<file path="src/rtl/fifo_counter.sv">
// Single-clock circular FIFO with an explicit occupancy counter.
// Status flags are decoded from the registered counter; read data is registered.
module fifo_counter_chk #(
    parameter int DEPTH = 16,
    parameter int CNT_W = 5
) (
    input logic             clk,
    input logic             rst_n,
    input logic [CNT_W-1:0] counter,
    input logic             empty,
    input logic             full
);
    a_cnt_range: assert property (@(posedge clk) disable iff (!rst_n)
        counter <= CNT_W'(DEPTH));
    a_flags_excl: assert property (@(posedge clk) disable iff (!rst_n)
        !(empty && full));
endmodule

module fifo_counter #(
    parameter int WIDTH = 8,
    parameter int DEPTH = 16
) (
    output logic [WIDTH-1:0] data_out,
    output logic             empty,
    output logic             full,
    input  logic [WIDTH-1:0] data,
    input  logic             wr_en,
    input  logic             rd_en,
    input  logic             clk,
    input  logic             rst_n
);
    localparam int PTR_W = $clog2(DEPTH);
    localparam int CNT_W = $clog2(DEPTH) + 1;

    logic [WIDTH-1:0] mem_q [DEPTH];
    logic [PTR_W-1:0] wr_ptr;
    logic [PTR_W-1:0] wr_ptr_d;
    logic [PTR_W-1:0] rd_ptr;
    logic [PTR_W-1:0] rd_ptr_d;
    logic [CNT_W-1:0] counter;
    logic [CNT_W-1:0] counter_d;
    logic [WIDTH-1:0] data_out_d;
    logic             do_wr;
    logic             do_rd;

    assign empty = (counter == {CNT_W{1'b0}});
    assign full  = (counter == CNT_W'(DEPTH));

    // Qualify requests against pre-edge flags; an unknown request falls into the else arm.
    always_comb begin
        do_wr      = 1'b0;
        do_rd      = 1'b0;
        wr_ptr_d   = wr_ptr;
        rd_ptr_d   = rd_ptr;
        counter_d  = counter;
        data_out_d = data_out;

        if (wr_en && !full) begin
            do_wr = 1'b1;
        end else begin
            do_wr = 1'b0;
        end

        if (rd_en && !empty) begin
            do_rd = 1'b1;
        end else begin
            do_rd = 1'b0;
        end

        if (do_wr) begin
            wr_ptr_d = wr_ptr + PTR_W'(1);
        end else begin
            wr_ptr_d = wr_ptr;
        end

        if (do_rd) begin
            rd_ptr_d   = rd_ptr + PTR_W'(1);
            data_out_d = mem_q[rd_ptr];
        end else begin
            rd_ptr_d   = rd_ptr;
            data_out_d = data_out;
        end

        case ({do_wr, do_rd})
            2'b10:   counter_d = counter + CNT_W'(1);
            2'b01:   counter_d = counter - CNT_W'(1);
            default: counter_d = counter;
        endcase
    end

    // Control state and read data register.
    always_ff @(posedge clk or negedge rst_n) begin
        if (!rst_n) begin
            wr_ptr   <= {PTR_W{1'b0}};
            rd_ptr   <= {PTR_W{1'b0}};
            counter  <= {CNT_W{1'b0}};
            data_out <= {WIDTH{1'b0}};
        end else begin
            wr_ptr   <= wr_ptr_d;
            rd_ptr   <= rd_ptr_d;
            counter  <= counter_d;
            data_out <= data_out_d;
        end
    end

    // Storage carries no reset; an empty counter makes stale contents unreachable.
    always_ff @(posedge clk) begin
        if (do_wr) begin
            mem_q[wr_ptr] <= data;
        end
    end

    fifo_counter_chk #(
        .DEPTH(DEPTH),
        .CNT_W(CNT_W)
    ) u_chk (
        .clk    (clk),
        .rst_n  (rst_n),
        .counter(counter),
        .empty  (empty),
        .full   (full)
    );
endmodule

</file>
<file path="config.mk">
export PLATFORM = asap7
export DESIGN_NAME = fifo_counter
export DESIGN_NICKNAME = d
export VERILOG_FILES = /design/src/rtl/fifo_counter.sv
export SDC_FILE = /design/constraint.sdc
export NUM_CORES = 1
export LEC_CHECK = 0
export BUFFER_PORTS_ARGS = -buffer_cell BUFx2_ASAP7_75t_R
export CORE_ASPECT_RATIO = 1.5
export CORE_MARGIN = 1.2
export CORE_UTILIZATION = 30
export CORNER = WC
export DETAILED_ROUTE_END_ITERATION = 7
export GPL_TIMING_DRIVEN = 0
export REMOVE_ABC_BUFFERS = 1
export SETUP_SLACK_MARGIN = 30.0
export SYNTH_ARGS = -nofsm -noshare
export SYNTH_HDL_FRONTEND = slang
export SYNTH_SLANG_ARGS = --single-unit
</file>
<file path="constraint.sdc">
# times in ps, capacitances in fF
create_clock -name clk -period 600 [get_ports clk]
set_input_delay 30 -clock clk [delete_from_list [all_inputs] [get_ports clk]]
set_output_delay 30 -clock clk [all_outputs]
set_load 3 [all_outputs]
</file>
==> reports/summary.log, run 1 <==
qor: power_and_ir_drop.power-per-cell-area 12400 mW/mm^2
qor: floorplanning.core_area 339 um^2
qor: drt.m3RoutedLength 1040 um
qor: floorplanning.dieWidth 17.6 um
qor: power_and_ir_drop.worst_ir_drop_vdd 3.66 mV
qor: synthesis.synth-seq-cells 149
qor: placed_design.port_buffers 21
qor: setup_path.timing.critical_path.to_type register
qor: clock_tree.clock_latency 115 ps
qor: synthesis.avgSynthCellArea 0.134 um^2
qor: placed_design.gpl.final_weighted_congestion 0.532
qor: run_status.status completed
qor: synthesis.synth_top_flop_cell DFFHQNx1
qor: floorplanning.pin_count 22
qor: clock_tree.clk_pin_slew 18 ps
qor: drt.route.detailed.wl_per_inst 2.00 um
qor: sta.tightest_slew 245 ps
qor: drt.route.detailed.drc 0
qor: drt.top_signal_layer_used M5
qor: drt.drt-m2-wl 774 um
qor: drt.drt-initial-drc-count 136
qor: synthesis.synth.top_cell.area_share 0.360
qor: sta.fin_crit_sh 0.920
qor: drt.dr_total_vias 6290
qor: global_routing.grt_first_pass_wirelength 3030 um
qor: setup_path.required 678 ps
qor: setup_path.setup.worst_path.class register to register
qor: worst_hold_path.hold_path_class input pin to register
qor: synthesis.ys_seq_area_frac 0.436
qor: power_and_ir_drop.power_leakage 1190 nW
qor: synthesis.postSynthCellCount 776
qor: drt.totalWireLength 1960 um
qor: finish.antenna_cells_inserted 0
qor: clock_tree.cts_tree built
qor: finish.syn2layout_area_growth 10.5%
qor: synthesis.synth-async-reset-ratio 0.141
qor: drt.drt_pass1_iterations 4
qor: global_routing.gr-usage-all-layers 0.0553
qor: setup_path.critical_path.max_fanout 5
qor: finish.ff_latch_area 45.3 um^2
qor: run.maxCapViolations 0
qor: sta.setup_tns 0 ps
qor: clock_tree.cts.sink_count 149
qor: setup_path.critPathLaunchType register
qor: global_routing.grt-ovfl-total 0
qor: sta.hold_violations 0
qor: sta.max_freq 1.81 GHz
qor: sta.relSlewSlack 0.235
qor: placed_design.dp_hpwl 1300 um
qor: finish.most-common-layout-cells NOR2x1 (134), AO21x1 (134), DFFHQNx1 (128), INVx1 (71), NAND2x1 (50)
qor: floorplanning.starting_density_of_the_core 0.306
qor: finish.layout.filler_cells 1576
qor: sta.finalSetupViolCount 0
qor: synthesis.cell_type_with_the_largest_total_area_after_synthesis DFFHQNx1
qor: synthesis.ys_warn_count 1
qor: clock_tree.number_of_levels_in_the_clock_h_tree 4
qor: synthesis.synth.area.top_cells DFFHQNx1 (36%), AO21x1 (11%), NOR2x1 (11%)
qor: finish.layout.nets 815
qor: drt.dr_wl_m4 101 um
qor: finish.ratio_of_cells_with_drive_above_1_in_the_final_layout 0.248
qor: clock_tree.cts.path.max_buffers 2
qor: sta.grt_setup_unrepaired true
qor: clock_tree.tritoncts.num_buffers 17
qor: global_routing.grt_pass1_vias 5771
qor: sta.report.final.slew_viol_count 0
qor: sta.period_minus_slack 552 ps
qor: setup_path.timing.critical_path.arrival 630 ps
qor: clock_tree.cts-root-buf BUFx8
qor: finish.multi_input_comb_area 48.3 um^2
qor: power_and_ir_drop.totalPowerFinal 1.42 mW
qor: floorplanning.placementRows 83
qor: synthesis.synth.lib_cells_used.distinct 33
qor: drt.via_per_inst 6.42
qor: floorplanning.die-area 443 um^2
qor: sta.finClkSkew 10.4 ps
qor: floorplanning.die_height 25.2 um
qor: synthesis.syn-cell-area 104 um^2
qor: global_routing.grt_start_max_net_pins 27
qor: drt.ant_nets 0
==> area by class of cell <==
type,count,area share
inverters,72,0.0277
flip-flops and latches,149,0.395
well taps,166,0.0422
clock buffers,28,0.0642
multi-input cells,489,0.421
repair buffers,51,0.0398
tie cells,21,0.00801
clock inverters,4,0.00254
==> critical path: stages (launching register included) <==
cell and delay [ps]:
DFFASRHQNx1 87, AND4x2 71, AOI21x1 25, OA21x2 39, FAx1 42, INVx1 31, FAx1 56, NAND2x1 29
OA211x2 53, AO21x1 37, XOR2x2 49
==> timing repair <==
item / in CTS / in global routing
endpoints found under the setup margin: 77 / 60
hold buffers: 11 / 0
pin swaps: 4 / 1
setup buffers: 7 / 2
resized for setup: 1 / 8
hold endpoints to repair: 149 / 0
==> registers in the layout (all words and copies together) (netlist names) <==
name,flops
rd_ptr,4
mem_q,128
data_out,8
counter,5
wr_ptr,4
==> routing by layer <==
metal  vias up  GRT usage
M7           -          0
M6           0          0
M5           0     0.0199
M4          34     0.0149
M3         186      0.119
M2        3463      0.114
M1        2607          -
==> through the flow <==
stage	area, um^2	std cells	hold WS [ps]	util	worst slack [ps]
after floorplan	97.5	731	1.75	-	-528
after global placement	104	918	66.7	0.306	-827
after detailed placement	105	928	67.7	0.311	-92.0
after CTS	114	978	6.78	0.338	29.8
after global routing	115	980	8.11	0.339	21.2
final	115	980	9.54	0.339	48.3
==> final timing paths <==
check / from / end / slack [ps] / cells past startpoint
max: counter[0] / counter[3] / 48 / 10
min in group asynchronous: rst_n / rd_ptr[0] / 11 / 4
min: data[3] / mem_q[13][3] / 10 / 3
max in group asynchronous: rst_n / data_out[2] / 537 / 4
max reg2reg: counter[0] / counter[3] / 48 / 10
min reg2reg: mem_q[2][7] / mem_q[2][7] / 106 / 2
==> power by group <==
part           internal, mW  switching [mW]
Combinational         0.310           0.243
Sequential            0.461          0.0998
Clock                 0.204          0.0998
Total                 0.975           0.443
==> logic make-up (layout without fill, tap and decap cells) <==
logic type	count (synthesis)	after routing	synth area share
buf+inv	137	155	0.0997
compound gates	221	221	0.213
xor+xnor	10	10	0.0154
other cells	1	21	0.000421
simple gates	256	256	0.231
fa+ha+maj	2	2	0.00393
flops	149	149	0.436
==> cells in the mapped netlist (2+ instances only) <==
cell type	n
AOI22x1	8
BUFx6f	11
AND5x2	6
BUFx12f	5
AND3x1	5
DFFHQNx1	128
NAND2x1	50
INVx1	72
OA21x2	5
BUFx3	7
BUFx4f	4
AND2x2	25
NOR2x1	134
OA211x2	49
AO21x2	12
BUFx2	29
BUFx5	7
AO221x1	8
AND4x1	16
OR3x1	10
FAx1	2
OR4x1	8
XNOR2x2	9
DFFASRHQNx1	21
AO21x1	134
AOI21x1	4
Note: power is estimated with default switching activity, not from simulation.
==> run 2, diff against run 1 <==
Settings changed: PLACE_DENSITY_LB_ADDON from default to 0.3.
==> reports/summary.log, run 2 (synthesis results as in run 1) <==
qor: floorplanning.core_area 339 um^2 [unchanged]
qor: sta.tightest_slew 242 ps [-2.66 ps]
qor: clock_tree.clock_latency 116 ps [about the same]
qor: finish.final_core_utilization 0.337 [-0.00133]
qor: sta.report.final.slew_viol_count 0 [unchanged]
qor: drt.route.detailed.drc 0 [unchanged]
qor: finish.syn2layout_area_growth 10.1%
qor: setup_path.highest_cell_delay_on_the_worst_timing_path 102 ps [+15 ps]
qor: drt.drt-initial-drc-count 94 [-31%]
qor: floorplanning.pin_count 22 [unchanged]
qor: sta.max_freq 1.78 GHz [-1.8%]
qor: run_status.status completed
qor: sta.worst_slack 38.3 ps [-10.0 ps]
qor: setup_path.crit_chain AND4x2, AOI21x1, OA21x2, FAx1, INVx1, FAx1, NAND2x1, OA211x2, AO21x1, XOR2x2
qor: drt.dr_total_vias 6446 [+2.5%]
qor: placed_design.postPlaceCellArea 106 um^2 [about the same]
qor: finish.largest_register_ffs 128 [unchanged]
qor: worst_hold_path.worstHoldStart data[1]
qor: sta.grt_setup_unrepaired true
qor: setup_path.timing.critical_path.to_type register
qor: floorplanning.starting_density_of_the_core 0.306 [unchanged]
qor: global_routing.grt-ovfl-total 0 [unchanged]
qor: global_routing.gr-usage-all-layers 0.0565 [+0.00123]
qor: worst_hold_path.holdPathStages 3 [unchanged]
qor: clock_tree.cts.sink_count 149 [unchanged]
qor: finish.largest_register_by_flop_count mem_q
qor: setup_path.critical_path.max_fanout 6 [+1]
qor: setup_path.setup.worst_path.class register to register
qor: drt.via_per_inst 6.58 [+2.6%]
qor: sta.finalSetupViolCount 0 [unchanged]
qor: power_and_ir_drop.totalPowerFinal 1.40 mW [-1.1%]
qor: clock_tree.cts_tree built
qor: drt.totalWireLength 2020 um [+2.9%]
qor: floorplanning.die-area 443 um^2 [unchanged]
qor: setup_path.worst_path_max_delay_cell DFFASRHQNx1
qor: run.maxCapViolations 0 [unchanged]
qor: setup_path.timing.critical_path.mode_cell FAx1
qor: drt.ant_nets 0 [unchanged]
qor: clock_tree.cts.path.max_buffers 2 [unchanged]
qor: global_routing.grt_start_max_net_pins 27 [unchanged]
qor: sta.finClkSkew 9.48 ps [-0.930 ps]
qor: sta.setup_tns 0 ps [unchanged]
qor: finish.layout_top_registers mem_q x128, data_out x8, counter x5
qor: clock_tree.clk_pin_slew 18 ps [about the same]
qor: clock_tree.number_of_levels_in_the_clock_h_tree 4 [unchanged]
qor: worst_hold_path.whs_endpoint mem_q[14][1]
qor: drt.drt_pass1_iterations 4 [unchanged]
qor: setup_path.worst-r2r-setup-slack 38 ps [-10 ps]
qor: finish.most-common-layout-cells NOR2x1 (134), AO21x1 (134), DFFHQNx1 (128), INVx1 (71), NAND2x1 (50)
qor: sta.hold_violations 0 [unchanged]
qor: clock_tree.cts-root-buf BUFx8
qor: placed_design.pre_cts_slack -90.5 ps [+1.50 ps]
qor: sta.fin_crit_sh 0.936 [+0.0167]
qor: global_routing.grt_pass1_vias 5847 [+1.3%]
qor: global_routing.grt_first_pass_wirelength 3080 um [+1.6%]
qor: power_and_ir_drop.power-per-cell-area 12300 mW/mm^2 [-0.76%]
qor: finish.final_cell_area 114 um^2 [-0.39%]
qor: setup_path.critPathLaunchType register
qor: floorplanning.placementRows 83 [unchanged]
qor: clock_tree.tritoncts.num_buffers 17 [unchanged]
qor: placed_design.port_buffers 21 [unchanged]
qor: finish.layout.filler_cells 1595 [+1.2%]
qor: setup_path.required 686 ps [+8 ps]
qor: sta.relSlewSlack 0.243 [+0.00830]
qor: worst_hold_path.hold_path_class input pin to register
qor: power_and_ir_drop.power_leakage 1180 nW [-0.93%]
qor: floorplanning.dieWidth 17.6 um [unchanged]
qor: drt.route.detailed.wl_per_inst 2.06 um [+3.0%]
qor: setup_path.reg2reg_from counter[3]
qor: placed_design.dp_hpwl 1310 um [+1.1%]
qor: setup_path.critical_path.reg2reg.endpoint counter[3]
qor: finish.layout.nets 814 [-0.12%]
qor: power_and_ir_drop.worst_ir_drop_vdd 3.52 mV [-4.0%]
qor: setup_path.timing.critical_path.arrival 647 ps [+18 ps]
qor: setup_path.worstRegToRegCells 10 [unchanged]
qor: floorplanning.die_height 25.2 um [unchanged]
qor: sta.period_minus_slack 562 ps [+10.0 ps]
qor: placed_design.gpl.final_weighted_congestion 0.527 [-0.96%]
qor: finish.antenna_cells_inserted 0 [unchanged]
qor: finish.ratio_of_cells_with_drive_above_1_in_the_final_layout 0.248 [+0.000305]
run 2: cell count changes in the layout (fill, tap and decap cells not counted), moves of 2 or more:
cell / delta
INVx5: +2
INVx3: -2
BUFx2: -2
BUFx24: -2
BUFx4f: +2
run 2: metal layers:
metal  GRT usage  vias up  wire, um
M1             -     2605         -
M3         0.119      147      1060
M5        0.0182        0        50
M2         0.121     3663       836
M4        0.0153       31        78
M7             0        -         0
M6             0        0         0
run 2: final cells by class:
type | instances | area (um^2) | share of cell area
multi-input combinational | 489 | 48.3 | 0.423
sequential | 149 | 45.3 | 0.396
clock buffer | 28 | 6.85 | 0.0600
tap | 166 | 4.84 | 0.0424
timing repair buffer | 50 | 4.55 | 0.0398
inverter | 72 | 3.18 | 0.0278
tie | 21 | 0.919 | 0.00804
clock inverter | 4 | 0.350 | 0.00306
run 2: repair_timing:
| item | in CTS | in global routing |
|---|---|---|
| endpoints found under the setup margin | 75 | 33 |
| pin swaps | 5 | 2 |
| hold buffers | 11 | 0 |
| setup buffers | 5 | 3 |
| hold endpoints to repair | 149 | 0 |
| gates resized for setup | 6 | 4 |
run 2: metrics by stage:
step | hold WS [ps] | std cells
floorplan | 1.75 | 731
detailed placement | 67.9 | 928
global placement | 67.7 | 918
global route | 7.98 | 979
CTS | 3.63 | 976
finish | 10.5 | 979
run 2: critical path, delay by kind of cell, from the launching register on:
family | cells | cell delay, ps
flops | 1 | 102
fa+ha+maj | 2 | 96
simple gates | 2 | 104
buf+inv | 1 | 29
compound gates | 4 | 152
xor+xnor | 1 | 49
run 2: worst max-delay path by stage:
| stage | to | cells after the start | slack, ps | from |
|---|---|---|---|---|
| CTS | counter[3] | 10 | 24 | counter[1] |
| floorplan | data_out[7] | 4 | -528 | rd_ptr[0] |
| global route | counter[3] | 10 | 19 | counter[3] |
| global placement | data_out[7] | 4 | -839 | rd_ptr[0] |
| detailed placement | counter[3] | 10 | -91 | counter[2] |
| finish | counter[3] | 10 | 38 | counter[3] |
run 2: where the power goes:
group          internal, mW  total [mW]  switching (mW)
Sequential            0.461       0.563           0.102
Clock                 0.188       0.288          0.0996
Combinational         0.311       0.552           0.241
==> run 3, diff against run 2 <==
Settings changed: GPL_TIMING_DRIVEN 0 to default.
==> reports/summary.log, run 3 (synthesis results as in run 1) <==
qor: run_status.status completed
qor: sta.relSlewSlack 0.304 [+0.0605]
qor: clock_tree.clock_latency 115 ps [about the same]
qor: floorplanning.die-area 443 um^2 [unchanged]
qor: global_routing.gr-usage-m4 0.0148 [-0.000535]
qor: clock_tree.cts.sink_count 149 [unchanged]
qor: global_routing.gr-usage-all-layers 0.0569 [+0.000356]
qor: finish.layout_top_registers mem_q x128, data_out x8, counter x5
qor: setup_path.crit_chain AND4x2, AOI21x1, OA21x2, FAx1, INVx1, FAx1, NAND2x1, OA211x2, AO21x1, XOR2x2
qor: power_and_ir_drop.switchingPower 0.439 mW [-0.81%]
qor: drt.via_per_inst 6.42 [-2.5%]
qor: setup_path.required 678 ps [-7 ps]
qor: power_and_ir_drop.power_leakage 1170 nW [-0.62%]
qor: finish.antenna_cells_inserted 0 [unchanged]
qor: sta.finalSetupViolCount 0 [unchanged]
qor: drt.drt-initial-drc-count 137 [+46%]
qor: sta.finClkSkew 10.6 ps [+1.16 ps]
qor: setup_path.critPathLaunchType register
qor: floorplanning.dieWidth 17.6 um [unchanged]
qor: placed_design.port_buffers 21 [unchanged]
qor: finish.number_of_standard_cells_in_the_final_layout_excluding_fillers 983 [+0.41%]
qor: setup_path.critical_path_cell_count 10 [unchanged]
qor: clock_tree.cts.path.max_buffers 2 [unchanged]
qor: finish.largest_register_by_flop_count mem_q
qor: clock_tree.cts_tree built
qor: run.maxCapViolations 0 [unchanged]
qor: setup_path.setup.worst_path.class register to register
qor: finish.final_core_utilization 0.336 [-0.00159]
qor: setup_path.highest_cell_delay_on_the_worst_timing_path 86 ps [-16 ps]
qor: finish.most-common-layout-cells NOR2x1 (134), AO21x1 (134), DFFHQNx1 (128), INVx1 (71), NAND2x1 (50)
qor: setup_path.timing.critical_path.mode_cell FAx1
qor: sta.hold_violations 0 [unchanged]
qor: drt.route.detailed.drc 0 [unchanged]
qor: sta.period_minus_slack 541 ps [-20.8 ps]
qor: placed_design.pre_cts_slack 21.4 ps [+112 ps]
qor: sta.fin_crit_sh 0.902 [-0.0347]
qor: clock_tree.clk_pin_slew 18 ps [about the same]
qor: placed_design.gpl.final_weighted_congestion 0.523 [-0.85%]
qor: sta.worst_slack 59.1 ps [+20.8 ps]
qor: sta.grt_setup_unrepaired false
qor: drt.ant_nets 0 [unchanged]
qor: clock_tree.number_of_levels_in_the_clock_h_tree 4 [unchanged]
qor: drt.route.detailed.wl_per_inst 2.03 um [-1.5%]
qor: finish.layout.nets 818 [+0.49%]
qor: floorplanning.die_height 25.2 um [unchanged]
qor: placed_design.dp_hpwl 1310 um [about the same]
qor: sta.max_freq 1.85 GHz [+3.8%]
qor: clock_tree.tritoncts.num_buffers 17 [unchanged]
qor: power_and_ir_drop.worst_ir_drop_vdd 3.57 mV [+1.6%]
qor: global_routing.grt_most_used_layer M3
qor: setup_path.timing.critical_path.arrival 619 ps [-28 ps]
qor: power_and_ir_drop.pwr-share-comb 0.389 [-0.005]
qor: setup_path.worstRegToRegCells 10 [unchanged]
qor: sta.report.final.slew_viol_count 0 [unchanged]
qor: power_and_ir_drop.power-per-cell-area 12200 mW/mm^2 [-0.68%]
qor: finish.syn2layout_area_growth 9.54%
qor: global_routing.globalRoutem3Util 0.122 [+0.00278]
qor: sta.tightest_slew 223 ps [-19.4 ps]
qor: setup_path.critical-path-top-delay-family compound AO/OA/AOI/OAI gates
qor: finish.ratio_of_cells_with_drive_above_1_in_the_final_layout 0.241 [-0.00734]
qor: floorplanning.core_area 339 um^2 [unchanged]
qor: setup_path.timing.critical_path.to_type register
qor: setup_path.worst_path_max_delay_cell DFFASRHQNx1
qor: worst_hold_path.hold_path_class input pin to async pin
qor: power_and_ir_drop.swShare 0.316 [+0.00108]
qor: drt.totalWireLength 2000 um [-1.1%]
qor: power_and_ir_drop.internal_power 0.948 mW [-1.3%]
qor: finish.largest_register_ffs 128 [unchanged]
qor: drt.dr_total_vias 6312 [-2.1%]
qor: global_routing.grt-ovfl-total 0 [unchanged]
qor: floorplanning.pin_count 22 [unchanged]
qor: floorplanning.starting_density_of_the_core 0.306 [unchanged]
qor: global_routing.grt_start_max_net_pins 83 [+210%]
qor: placed_design.place_inst 936 [+0.86%]
qor: setup_path.critical_path.max_fanout 4 [-2]
qor: drt.drt_pass1_iterations 4 [unchanged]
qor: global_routing.grt_first_pass_wirelength 3100 um [+0.85%]
qor: clock_tree.cts-root-buf BUFx8
qor: global_routing.grt_pass1_vias 5866 [+0.32%]
qor: global_routing.grtUsagem2 0.119 [-0.00270]
qor: setup_path.critPathBufInv 1 [unchanged]
qor: power_and_ir_drop.share_seq_of_total_power 0.404 [+0.003]
qor: power_and_ir_drop.power.clock.fraction 0.207 [+0.002]
qor: floorplanning.placementRows 83 [unchanged]
-- run 3: cell types whose count changed in the layout (fill, tap and decap cells not counted), moves of 2 or more --
cell and change:
BUFx4f -3, BUFx2 +6, BUFx8 +3, AND3x1 +2, AND4x2 -7, BUFx3 +6, AND3x2 -2, AND4x1 +7
BUFx6f -8
-- run 3: worst paths after layout --
| check | from | end | slack, ps |
|---|---|---|---|
| setup / recovery | counter[1] | counter[3] | 59 |
| hold reg to reg | mem_q[6][0] | mem_q[6][0] | 106 |
| setup reg to reg | counter[1] | counter[3] | 59 |
| max in group asynchronous | rst_n | data_out[2] | 539 |
| min in group clk | data[1] | mem_q[13][1] | 10 |
| hold / removal | rst_n | counter[4] | 10 |
-- run 3: power by group through the flow --
stage / Combinational (mW) / Clock (mW) / Sequential, mW
floorplan: 0.458 / 0 / 0.576
global placement: 0.535 / 0 / 0.567
detailed placement: 0.538 / 0 / 0.568
CTS: 0.543 / 0.291 / 0.561
global route: 0.572 / 0.299 / 0.569
finish: 0.540 / 0.287 / 0.560
-- run 3: area by class of cell --
cell class / count / area [um^2]
Fill cell: 1596 / 225
Multi-Input combinational cell: 489 / 48.1
Sequential cell: 149 / 45.3
Clock buffer: 27 / 6.82
Tap cell: 166 / 4.84
Timing Repair Buffer: 54 / 4.14
Inverter: 72 / 3.16
Tie cell: 21 / 0.919
Clock inverter: 5 / 0.394
-- run 3: tightest hold or removal path, cell delays in order --
cell	delay (ps)
BUFx2	19
BUFx2	22
BUFx2	23
BUFx2	75
-- run 3: metal layers --
metal,wire [um],vias to the layer above
M2,807,3519
M1,-,2613
M3,1060,145
M4,74,35
M6,0,0
M7,0,-
M5,53,0
-- run 3: what timing repair did --
action | in CTS | in global routing
resized for setup | 1 | 0
endpoints found under the hold margin | 148 | 0
setup buffers | 2 | 2
endpoints found under the setup margin | 1 | 1
hold buffers | 11 | 0
pin swaps | 2 | 2
-- run 3: stage by stage --
step	hold slack (ps)	power, mW	area [um^2]	setup TNS [ps]
after floorplan	1.75	1.03	97.5	-5428
after CTS	5.40	1.40	114	0
final	9.52	1.39	114	0
after detailed placement	66.9	1.11	105	0
after global routing	9.05	1.44	114	0
after global placement	66.4	1.10	105	0
